[src/rtl/ro_puf_pair_meas.sv]
// Ring-oscillator PUF pair measurement: enables a challenge-selected pair, settles,
// counts synchronised rising edges of both over a fixed window and compares them.
module ro_puf_pair_meas #(
   parameter int unsigned NUM_RO     = 8,
   parameter int unsigned SEL_W      = $clog2(NUM_RO),
   parameter int unsigned CNT_W      = 16,
   parameter int unsigned SETTLE_CYC = 64,
   parameter int unsigned WINDOW_CYC = 4096
) (
   input  logic              clk,
   input  logic              rst,
   input  logic              start,
   input  logic [SEL_W-1:0]  sel_a,
   input  logic [SEL_W-1:0]  sel_b,
   input  logic [NUM_RO-1:0] ro_in,
   output logic [NUM_RO-1:0] ro_en,
   output logic              busy,
   output logic              done,
   output logic              resp,
   output logic              tie,
   output logic              err,
   output logic              sat,
   output logic [CNT_W-1:0]  cnt_a,
   output logic [CNT_W-1:0]  cnt_b
);

   localparam int unsigned MAX_CYC = (SETTLE_CYC > WINDOW_CYC) ? SETTLE_CYC : WINDOW_CYC;
   localparam int unsigned CYC_W   = $clog2(MAX_CYC + 1);
   localparam logic [CYC_W-1:0] SETTLE_LAST = CYC_W'(SETTLE_CYC - 1);
   localparam logic [CYC_W-1:0] WINDOW_LAST = CYC_W'(WINDOW_CYC - 1);
   localparam logic [CNT_W-1:0] CNT_MAX     = '1;

   typedef enum logic [2:0] {
      S_IDLE,
      S_SETTLE,
      S_MEASURE,
      S_EVAL,
      S_DONE
   } state_t;

   state_t             state, state_n;
   logic [NUM_RO-1:0]  sync1, sync2, hist, rise;
   logic [SEL_W-1:0]   sa_q, sb_q, sa_n, sb_n;
   logic               bad_q, bad_n;
   logic [CYC_W-1:0]   cyc_q, cyc_n;
   logic [CNT_W-1:0]   ea_q, eb_q, ea_n, eb_n;
   logic [NUM_RO-1:0]  en_n;

   // Two-flop synchroniser plus history flop, free-running in every state
   always_ff @(posedge clk) begin
      if (rst) begin
         sync1 <= '0;
         sync2 <= '0;
         hist  <= '0;
      end else begin
         sync1 <= ro_in;
         sync2 <= sync1;
         hist  <= sync2;
      end
   end

   assign rise = sync2 & ~hist;

   always_ff @(posedge clk) begin
      if (rst) begin
         state <= S_IDLE;
         sa_q  <= '0;
         sb_q  <= '0;
         bad_q <= 1'b0;
         cyc_q <= '0;
         ea_q  <= '0;
         eb_q  <= '0;
      end else begin
         state <= state_n;
         sa_q  <= sa_n;
         sb_q  <= sb_n;
         bad_q <= bad_n;
         cyc_q <= cyc_n;
         ea_q  <= ea_n;
         eb_q  <= eb_n;
      end
   end

   always_comb begin
      state_n = state;
      sa_n    = sa_q;
      sb_n    = sb_q;
      bad_n   = bad_q;
      cyc_n   = cyc_q;
      ea_n    = ea_q;
      eb_n    = eb_q;
      en_n    = '0;
      case (state)
         S_IDLE: begin
            if (start) begin
               sa_n    = sel_a;
               sb_n    = sel_b;
               bad_n   = (sel_a == sel_b) || (32'(sel_a) >= NUM_RO) || (32'(sel_b) >= NUM_RO);
               cyc_n   = '0;
               ea_n    = '0;
               eb_n    = '0;
               state_n = bad_n ? S_EVAL : S_SETTLE;
            end
         end
         S_SETTLE: begin
            if (cyc_q == SETTLE_LAST) begin
               cyc_n   = '0;
               state_n = S_MEASURE;
            end else begin
               cyc_n = cyc_q + CYC_W'(1);
            end
         end
         S_MEASURE: begin
            // Counters stick at all-ones; saturation is read off at evaluation
            if (rise[sa_q] && (ea_q != CNT_MAX)) ea_n = ea_q + CNT_W'(1);
            if (rise[sb_q] && (eb_q != CNT_MAX)) eb_n = eb_q + CNT_W'(1);
            if (cyc_q == WINDOW_LAST) begin
               state_n = S_EVAL;
            end else begin
               cyc_n = cyc_q + CYC_W'(1);
            end
         end
         S_EVAL:  state_n = S_DONE;
         S_DONE:  state_n = S_IDLE;
         default: state_n = S_IDLE;
      endcase
      if ((state_n == S_SETTLE) || (state_n == S_MEASURE)) begin
         for (int i = 0; i < int'(NUM_RO); i++) begin
            en_n[i] = (SEL_W'(i) == sa_n) || (SEL_W'(i) == sb_n);
         end
      end
   end

   // Registered outputs; results captured on the edge entering DONE
   always_ff @(posedge clk) begin
      if (rst) begin
         ro_en <= '0;
         busy  <= 1'b0;
         done  <= 1'b0;
         resp  <= 1'b0;
         tie   <= 1'b0;
         err   <= 1'b0;
         sat   <= 1'b0;
         cnt_a <= '0;
         cnt_b <= '0;
      end else begin
         ro_en <= en_n;
         busy  <= (state_n != S_IDLE);
         done  <= (state_n == S_DONE);
         if (state == S_EVAL) begin
            err   <= bad_q;
            cnt_a <= bad_q ? '0 : ea_q;
            cnt_b <= bad_q ? '0 : eb_q;
            resp  <= !bad_q && (ea_q > eb_q);
            tie   <= !bad_q && (ea_q == eb_q);
            sat   <= !bad_q && ((ea_q == CNT_MAX) || (eb_q == CNT_MAX));
         end
      end
   end

endmodule

[config.mk]
export PLATFORM = asap7
export DESIGN_NAME = ro_puf_pair_meas
export DESIGN_NICKNAME = d
export VERILOG_FILES = /design/src/rtl/ro_puf_pair_meas.sv
export SDC_FILE = /design/constraint.sdc
export NUM_CORES = 1
export LEC_CHECK = 0
export BUFFER_PORTS_ARGS = -buffer_cell BUFx3_ASAP7_75t_R
export CELL_PAD_IN_SITES_DETAIL_PLACEMENT = 1
export CELL_PAD_IN_SITES_GLOBAL_PLACEMENT = 1
export CORE_AREA = 1.2 1.2 21.5 11.6
export CORNER = BC
export DETAILED_ROUTE_END_ITERATION = 16
export DIE_AREA = 0 0 22.7 12.8
export HOLD_SLACK_MARGIN = 10.0
export PLACE_DENSITY = 0.78
export SLEW_MARGIN = 20
export SYNTH_ARGS = -nofsm -noshare
export SYNTH_HDL_FRONTEND = slang
export SYNTH_SLANG_ARGS = --single-unit
[constraint.sdc]
# times in ps, capacitances in fF
create_clock -name clk -period 290 [get_ports clk]
set_input_delay 58 -clock clk [delete_from_list [all_inputs] [get_ports clk]]
set_output_delay 58 -clock clk [all_outputs]
set_load 0.5 [all_outputs]
==> results of run 1 <==
registers in the layout (all words and copies together) (netlist names), 3 cells and up:
name,flops
sb_q,3
sync1,8
ro_en,8
cnt_a,16
sa_q,3
eb_q,16
sync2,8
hist,8
state,3
cyc_q,13
ea_q,16
cnt_b,16
path summary, 6_finish.rpt:
check                  startpoint              endpoint  slack (ps)  depth (start not counted)
max          eb_q[0]$_SDFFE_PP0P_  eb_q[1]$_SDFFE_PP0P_          35                          6
min                      ro_in[2]   sync1[2]$_SDFF_PP0_          16                          3
max reg2reg  eb_q[0]$_SDFFE_PP0P_  eb_q[1]$_SDFFE_PP0P_          35                          6
min reg2reg   sync1[5]$_SDFF_PP0_   sync2[5]$_SDFF_PP0_          31                          1
layer usage:
layer	share of wire [%]	wire length, um	up-vias
M1	-	-	2781
M2	40	923	3898
M3	47	1070	412
M4	10	237	72
M5	2.7	63	0
M6	0	0	0
M7	0	0	-
through the flow:
step	cell area (sq um)	setup slack, ps	hold slack [ps]	util (%)
after floorplan	95.5	61.4	32.8	-
after global placement	101	37.2	33.1	50.1
after detailed placement	101	36.5	33.4	50.1
after CTS	108	40.5	14.6	53.5
after global routing	108	30.1	12.0	53.5
final	108	34.6	16.2	53.5
cell usage after synthesis, drive strengths merged, types with 6 or more instances:
| cell type | count |
|---|---|
| AOI21 | 6 |
| AND4 | 23 |
| OR5 | 9 |
| AND3 | 41 |
| AO32 | 23 |
| OR2 | 15 |
| XNOR2 | 13 |
| BUF | 51 |
| XOR2 | 7 |
| AO21 | 32 |
| OAI21 | 7 |
| AND2 | 50 |
| OR3 | 46 |
| OA21 | 51 |
| DFFHQN | 124 |
| INV | 117 |
| NOR2 | 74 |
| OR4 | 13 |
| NAND2 | 25 |
| OA211 | 15 |
cell families after synthesis:
logic type,synth area share (%)
adder cells (fa/ha/maj),0.549
buffers and inverters,9.71
AO/OA/AOI/OAI,19.3
XOR/XNOR,3.36
AND/OR/NAND/NOR,29.2
flip-flops,37.9
layout make-up:
type                    instances  share of cell area, %
clock inverters                10                   1.38
clock buffers                  22                   4.46
well taps                      74                   2.00
repair buffers                 95                   7.68
multi-input cells             489                   46.3
flip-flops and latches        124                   33.4
inverters                     117                   4.73
report_power, final:
part,total [mW],internal [mW],switching [mW]
clock network,0.825,0.500,0.325
registers,0.672,0.661,0.0115
logic,0.141,0.0633,0.0778
total,1.64,1.22,0.414
critical path: cells and delay by family (launching register included):
kind | cells | cell delay, ps
simple gates | 4 | 144
compound gates | 2 | 52
flops | 1 | 50
==> results_dict.tcl, run 1 <==
set metrics [dict create \
    dieArea_sq_um 291 \
    seq_area_frac_synth_pct 37.9 \
    layout_commonest_cell "DFFHQNx1" \
    drtIter0Drc 177 \
    wl_per_cell_um 2.46 \
    drive_gt1_share_pct 34.8 \
    cts_buffer_depth 2 \
    synth_top_area_cell "DFFHQNx1" \
    drc_errors 0 \
    fin_crit_sh_pct 88.1 \
    clk_pin_slew_ps 12 \
    drtPass1Iterations 4 \
    status "finished, final reports clean" \
    core_sq_um 202 \
    drv_slew 0 \
    synth_cell_type_count 38 \
    gp_congestion 0.585 \
    area_growth_pct 13.2 \
    netlist_area_sq_um 95.5 \
    setup_viol 0 \
    tritoncts "built" \
    crit_arrival_ps 315 \
    leakage_nw 74.2 \
    hold_viol 0 \
    busiest_layer "M2" \
    num_vias 7163 \
    total_power_mw 1.64 \
    via_per_inst 7.69 \
    slowest_stage "DFFHQNx1" \
    period_minus_slack_ps 255 \
    power.density_nw_per_um2 15100 \
    peakVddDrop_mv 6.36 \
    yosys_warnings 1 \
    finClkSkew_ps 4.74 \
    ys_seq_elements 124 \
    synthArstFlopShare_pct 0 \
    synth_ff_type "DFFHQNx1" \
    worst_pin_slew_ps 120 \
    nNetsFinal 861 \
    synthTopCellsByArea "DFFHQNx1, NOR2x1, OA21x2, INVx1, AND2x2" \
    place_inst 891 \
    antenna_cells 0 \
    multi_input_area_sq_um 50.1 \
    required_ps 349 \
    avgSynthCellArea_sq_um 0.122 \
    dieWidth_um 22.7 \
    die_height_um 12.8 \
    clock_latency_ps 65 \
    grt_usage_pct 9.75 \
    grt_pass1_wl_um 3570 \
    start_util_pct 47.2 \
    grt_max_degree 30 \
    critPathKind "register to register" \
    post_cts_resized 0 \
    grt_pass1_vias 6879 \
    seqCellArea_sq_um 36.2 \
    syn_inst 781 \
    clock_sinks 124 \
    postCtsSetupBuffers 0 \
    rsz0062_at_grt "no" \
    dp_hpwl_um 1680 \
    synth_top_area_share_pct 37.9 \
    synth.net_count 798 \
    wl_um 2290 \
    worst_setup_path_end_kind "register" \
    m4_usage_pct 3.61 \
    m2_usage_pct 22.3 \
    cp_slowest_stage_delay_ps 50 \
    cts_made_buffers 17 \
    fin_cells 931 \
    rows 37 \
    max_freq_mhz 3920 \
    io_buffers 62 \
    antenna_left 0 \
    setup_tns_ps 0 \
    overflow 0 \
    startpoint_type "register" \
    crit_chain "OR3x1 > OR4x1 > OAI21x1 > OR3x2 > NAND2x1 > AO32x1" \
    slew_headroom_pct 62.6 \
    htreeDepth 4 \
    path_max_fanout 18 \
    hold_class "input pin to register" \
    grt_use_m3_pct 18.9 \
    cts.hold.buffers_added 8 \
    n_fill_cell 1410 \
    cap_violations 0 \
    io_pins 63 \
    final_cell_mix "DFFHQNx1, INVx1, BUFx3" \
    clockRootBuffer "BUFx4" \
]
(Power assumes the default switching activity.)
==> run 2, diff against run 1 <==
CORE_AREA = 1.2 1.2 21.1 11.4   (was 1.2 1.2 21.5 11.6)
CTS_BUF_LIST = BUFx8_ASAP7_75t_R   (was unset)
DIE_AREA = 0 0 22.3 12.6   (was 0 0 22.7 12.8)
PLACE_DENSITY = 0.8   (was 0.78)
==> run 2 against run 1 <==
Effect of this change:
- hold slack better by 2.5 ps
- largest power group is now registers
- clock power down 31%
- cell count down 1.2%
- count of clock-buffer cells in the layout down 3
- first-iteration DRC count down 4.5%
- non-clock buffer count down 11
- critical path type unchanged
- sequential power about the same
- sequential cell count unchanged
- design area down 3.0%
- register-to-register slack better by 5 ps
==> results_dict.tcl, run 2 (synthesis gave the netlist of run 1 again) <==
set metrics [dict create \
    grt_max_degree 34 \
    dp_hpwl_um 1730 \
    ff2ff_path_depth 7 \
    slowest_stage "DFFHQNx1" \
    clock_sinks 124 \
    hold_class "input pin to register" \
    cp_slowest_stage_delay_ps 51 \
    final_cell_mix "DFFHQNx1, INVx1, BUFx3" \
    period_minus_slack_ps 251 \
    gp_congestion 0.589 \
    dieArea_sq_um 281 \
    place_inst 888 \
    finClkSkew_ps 5.43 \
    startpoint_type "register" \
    postCtsSetupBuffers 0 \
    antenna_left 0 \
    hp-start "ro_in[0]" \
    rsz0062_at_grt "no" \
    post_cts_resized 0 \
    path_max_fanout 14 \
    power.switching_mw 0.346 \
    critPathKind "register to register" \
    tritoncts "built" \
    p_int_mw 1.03 \
    layout_commonest_cell "DFFHQNx1" \
    dieWidth_um 22.3 \
    cap_violations 0 \
    num_vias 7343 \
    drtPass1Iterations 4 \
    swShare_pct 25.1 \
    grt_usage_pct 9.96 \
    area_growth_pct 9.86 \
    sequentialPowerShare_pct 48.9 \
    required_ps 329 \
    cts_made_buffers 17 \
    htreeDepth 4 \
    holdWs_ps 18.8 \
    setup_viol 0 \
    max_freq_mhz 3990 \
    wl_um 2320 \
    r2r_slack_ps 39 \
    hold_path_end "sync1[0]$_SDFF_PP0_" \
    fin_crit_sh_pct 86.4 \
    reg2reg_to "cyc_q[4]$_SDFFE_PP0P_" \
    grt_pass1_wl_um 3560 \
    cts.hold.buffers_added 0 \
    worst_setup_path_end_kind "register" \
    start_util_pct 48.3 \
    drive_gt1_share_pct 33.2 \
    via_per_inst 7.98 \
    crit_arrival_ps 290 \
    overflow 0 \
    nNetsFinal 850 \
    clock_latency_ps 50 \
    status "finished, final reports clean" \
    io_buffers 62 \
    hold_viol 0 \
    core_sq_um 198 \
    grt_pass1_vias 6697 \
    comb_power_share_pct 9.9 \
    power.density_nw_per_um2 13100 \
    clk_pin_slew_ps 11 \
    cts_buffer_depth 2 \
    power_frac_clock_pct 41.1 \
    rows 37 \
    peakVddDrop_mv 3.68 \
    leakage_nw 71.3 \
    slew_headroom_pct 65.9 \
    antenna_cells 0 \
    drc_errors 0 \
    fin_cells 920 \
    clockRootBuffer "BUFx8" \
    crit_chain "INVx1 > AND3x1 > BUFx3 > AO31x2 > OR4x1 > XOR2x2 > AND2x2" \
    drtIter0Drc 169 \
    drv_slew 0 \
    r2r-start "state[1]$_SDFF_PP0_" \
    wl_per_cell_um 2.52 \
    min_path_cells 2 \
    worst_pin_slew_ps 109 \
    die_height_um 12.6 \
    setup_tns_ps 0 \
    utilization_pct 53.0 \
    io_pins 63 \
]
==> run 2: changes by cell type in the layout (fill, tap and decap cells not counted), sizes merged <==
| cell | previous run | this run |
|---|---|---|
| CKINVDC | 2 | 0 |
| INV | 125 | 130 |
| BUF | 117 | 103 |
==> run 2: worst max-delay path by stage <==
| stage | startpoint | to | cells past startpoint |
|---|---|---|---|
| 6_report | state[1]$_SDFF_PP0_ | cyc_q[4]$_SDFFE_PP0P_ | 7 |
| 5_1_grt | sa_q[0]$_SDFF_PP0_ | ea_q[13]$_SDFFE_PP0P_ | 6 |
| 3_5_place_dp | start | eb_q[8]$_SDFFE_PP0P_ | 5 |
| 4_1_cts | sa_q[0]$_SDFF_PP0_ | ea_q[13]$_SDFFE_PP0P_ | 6 |
| 3_3_place_gp | start | eb_q[8]$_SDFFE_PP0P_ | 5 |
| 2_1_floorplan | ea_q[3]$_SDFFE_PP0P_ | ea_q[7]$_SDFFE_PP0P_ | 7 |
==> run 2: routing by layer <==
layer  vias up  global-route usage, %  routed length (um)
M7           -                      0                   0
M1        2759                      -                   -
M4          66                   3.46                 249
M5           2                   2.64                  54
M3         465                   17.1                 970
M6           0                      0                   0
M2        4051                   25.7                1040
==> run 2: per-stage QoR <==
| step | setup WS [ps] | total power, mW | instance area, sq um |
|---|---|---|---|
| floorplan | 61.4 | 0.804 | 95.5 |
| global placement | 33.8 | 0.826 | 101 |
| detailed placement | 30.4 | 0.829 | 101 |
| CTS | 40.1 | 1.38 | 105 |
| global route | 33.5 | 1.41 | 105 |
| finish | 39.4 | 1.38 | 105 |
==> run 2: critical path, delay by kind of cell (launching register included) <==
family / cells / cell delay (ps)
simple gates: 3 / 76
flops: 1 / 51
buf+inv: 2 / 46
compound gates: 1 / 36
xor+xnor: 1 / 25
==> run 2: final cells by class <==
type                            instances  area, sq um
Sequential cell                       124         36.2
Multi-Input combinational cell        489         50.1
Clock inverter                         13        0.744
Tap cell                               74         2.16
Clock buffer                           19         3.32
Fill cell                            1369         93.0
Inverter                              117         5.12
Timing Repair Buffer                   84         7.35
==> run 2: power groups by stage <==
| stage | clock (mW) | combinational, mW | sequential [mW] |
|---|---|---|---|
| 2_1_floorplan | 0 | 0.115 | 0.688 |
| 3_3_place_gp | 0 | 0.134 | 0.692 |
| 3_5_place_dp | 0 | 0.136 | 0.693 |
| 4_1_cts | 0.571 | 0.137 | 0.673 |
| 5_1_grt | 0.590 | 0.143 | 0.674 |
| 6_report | 0.566 | 0.137 | 0.673 |
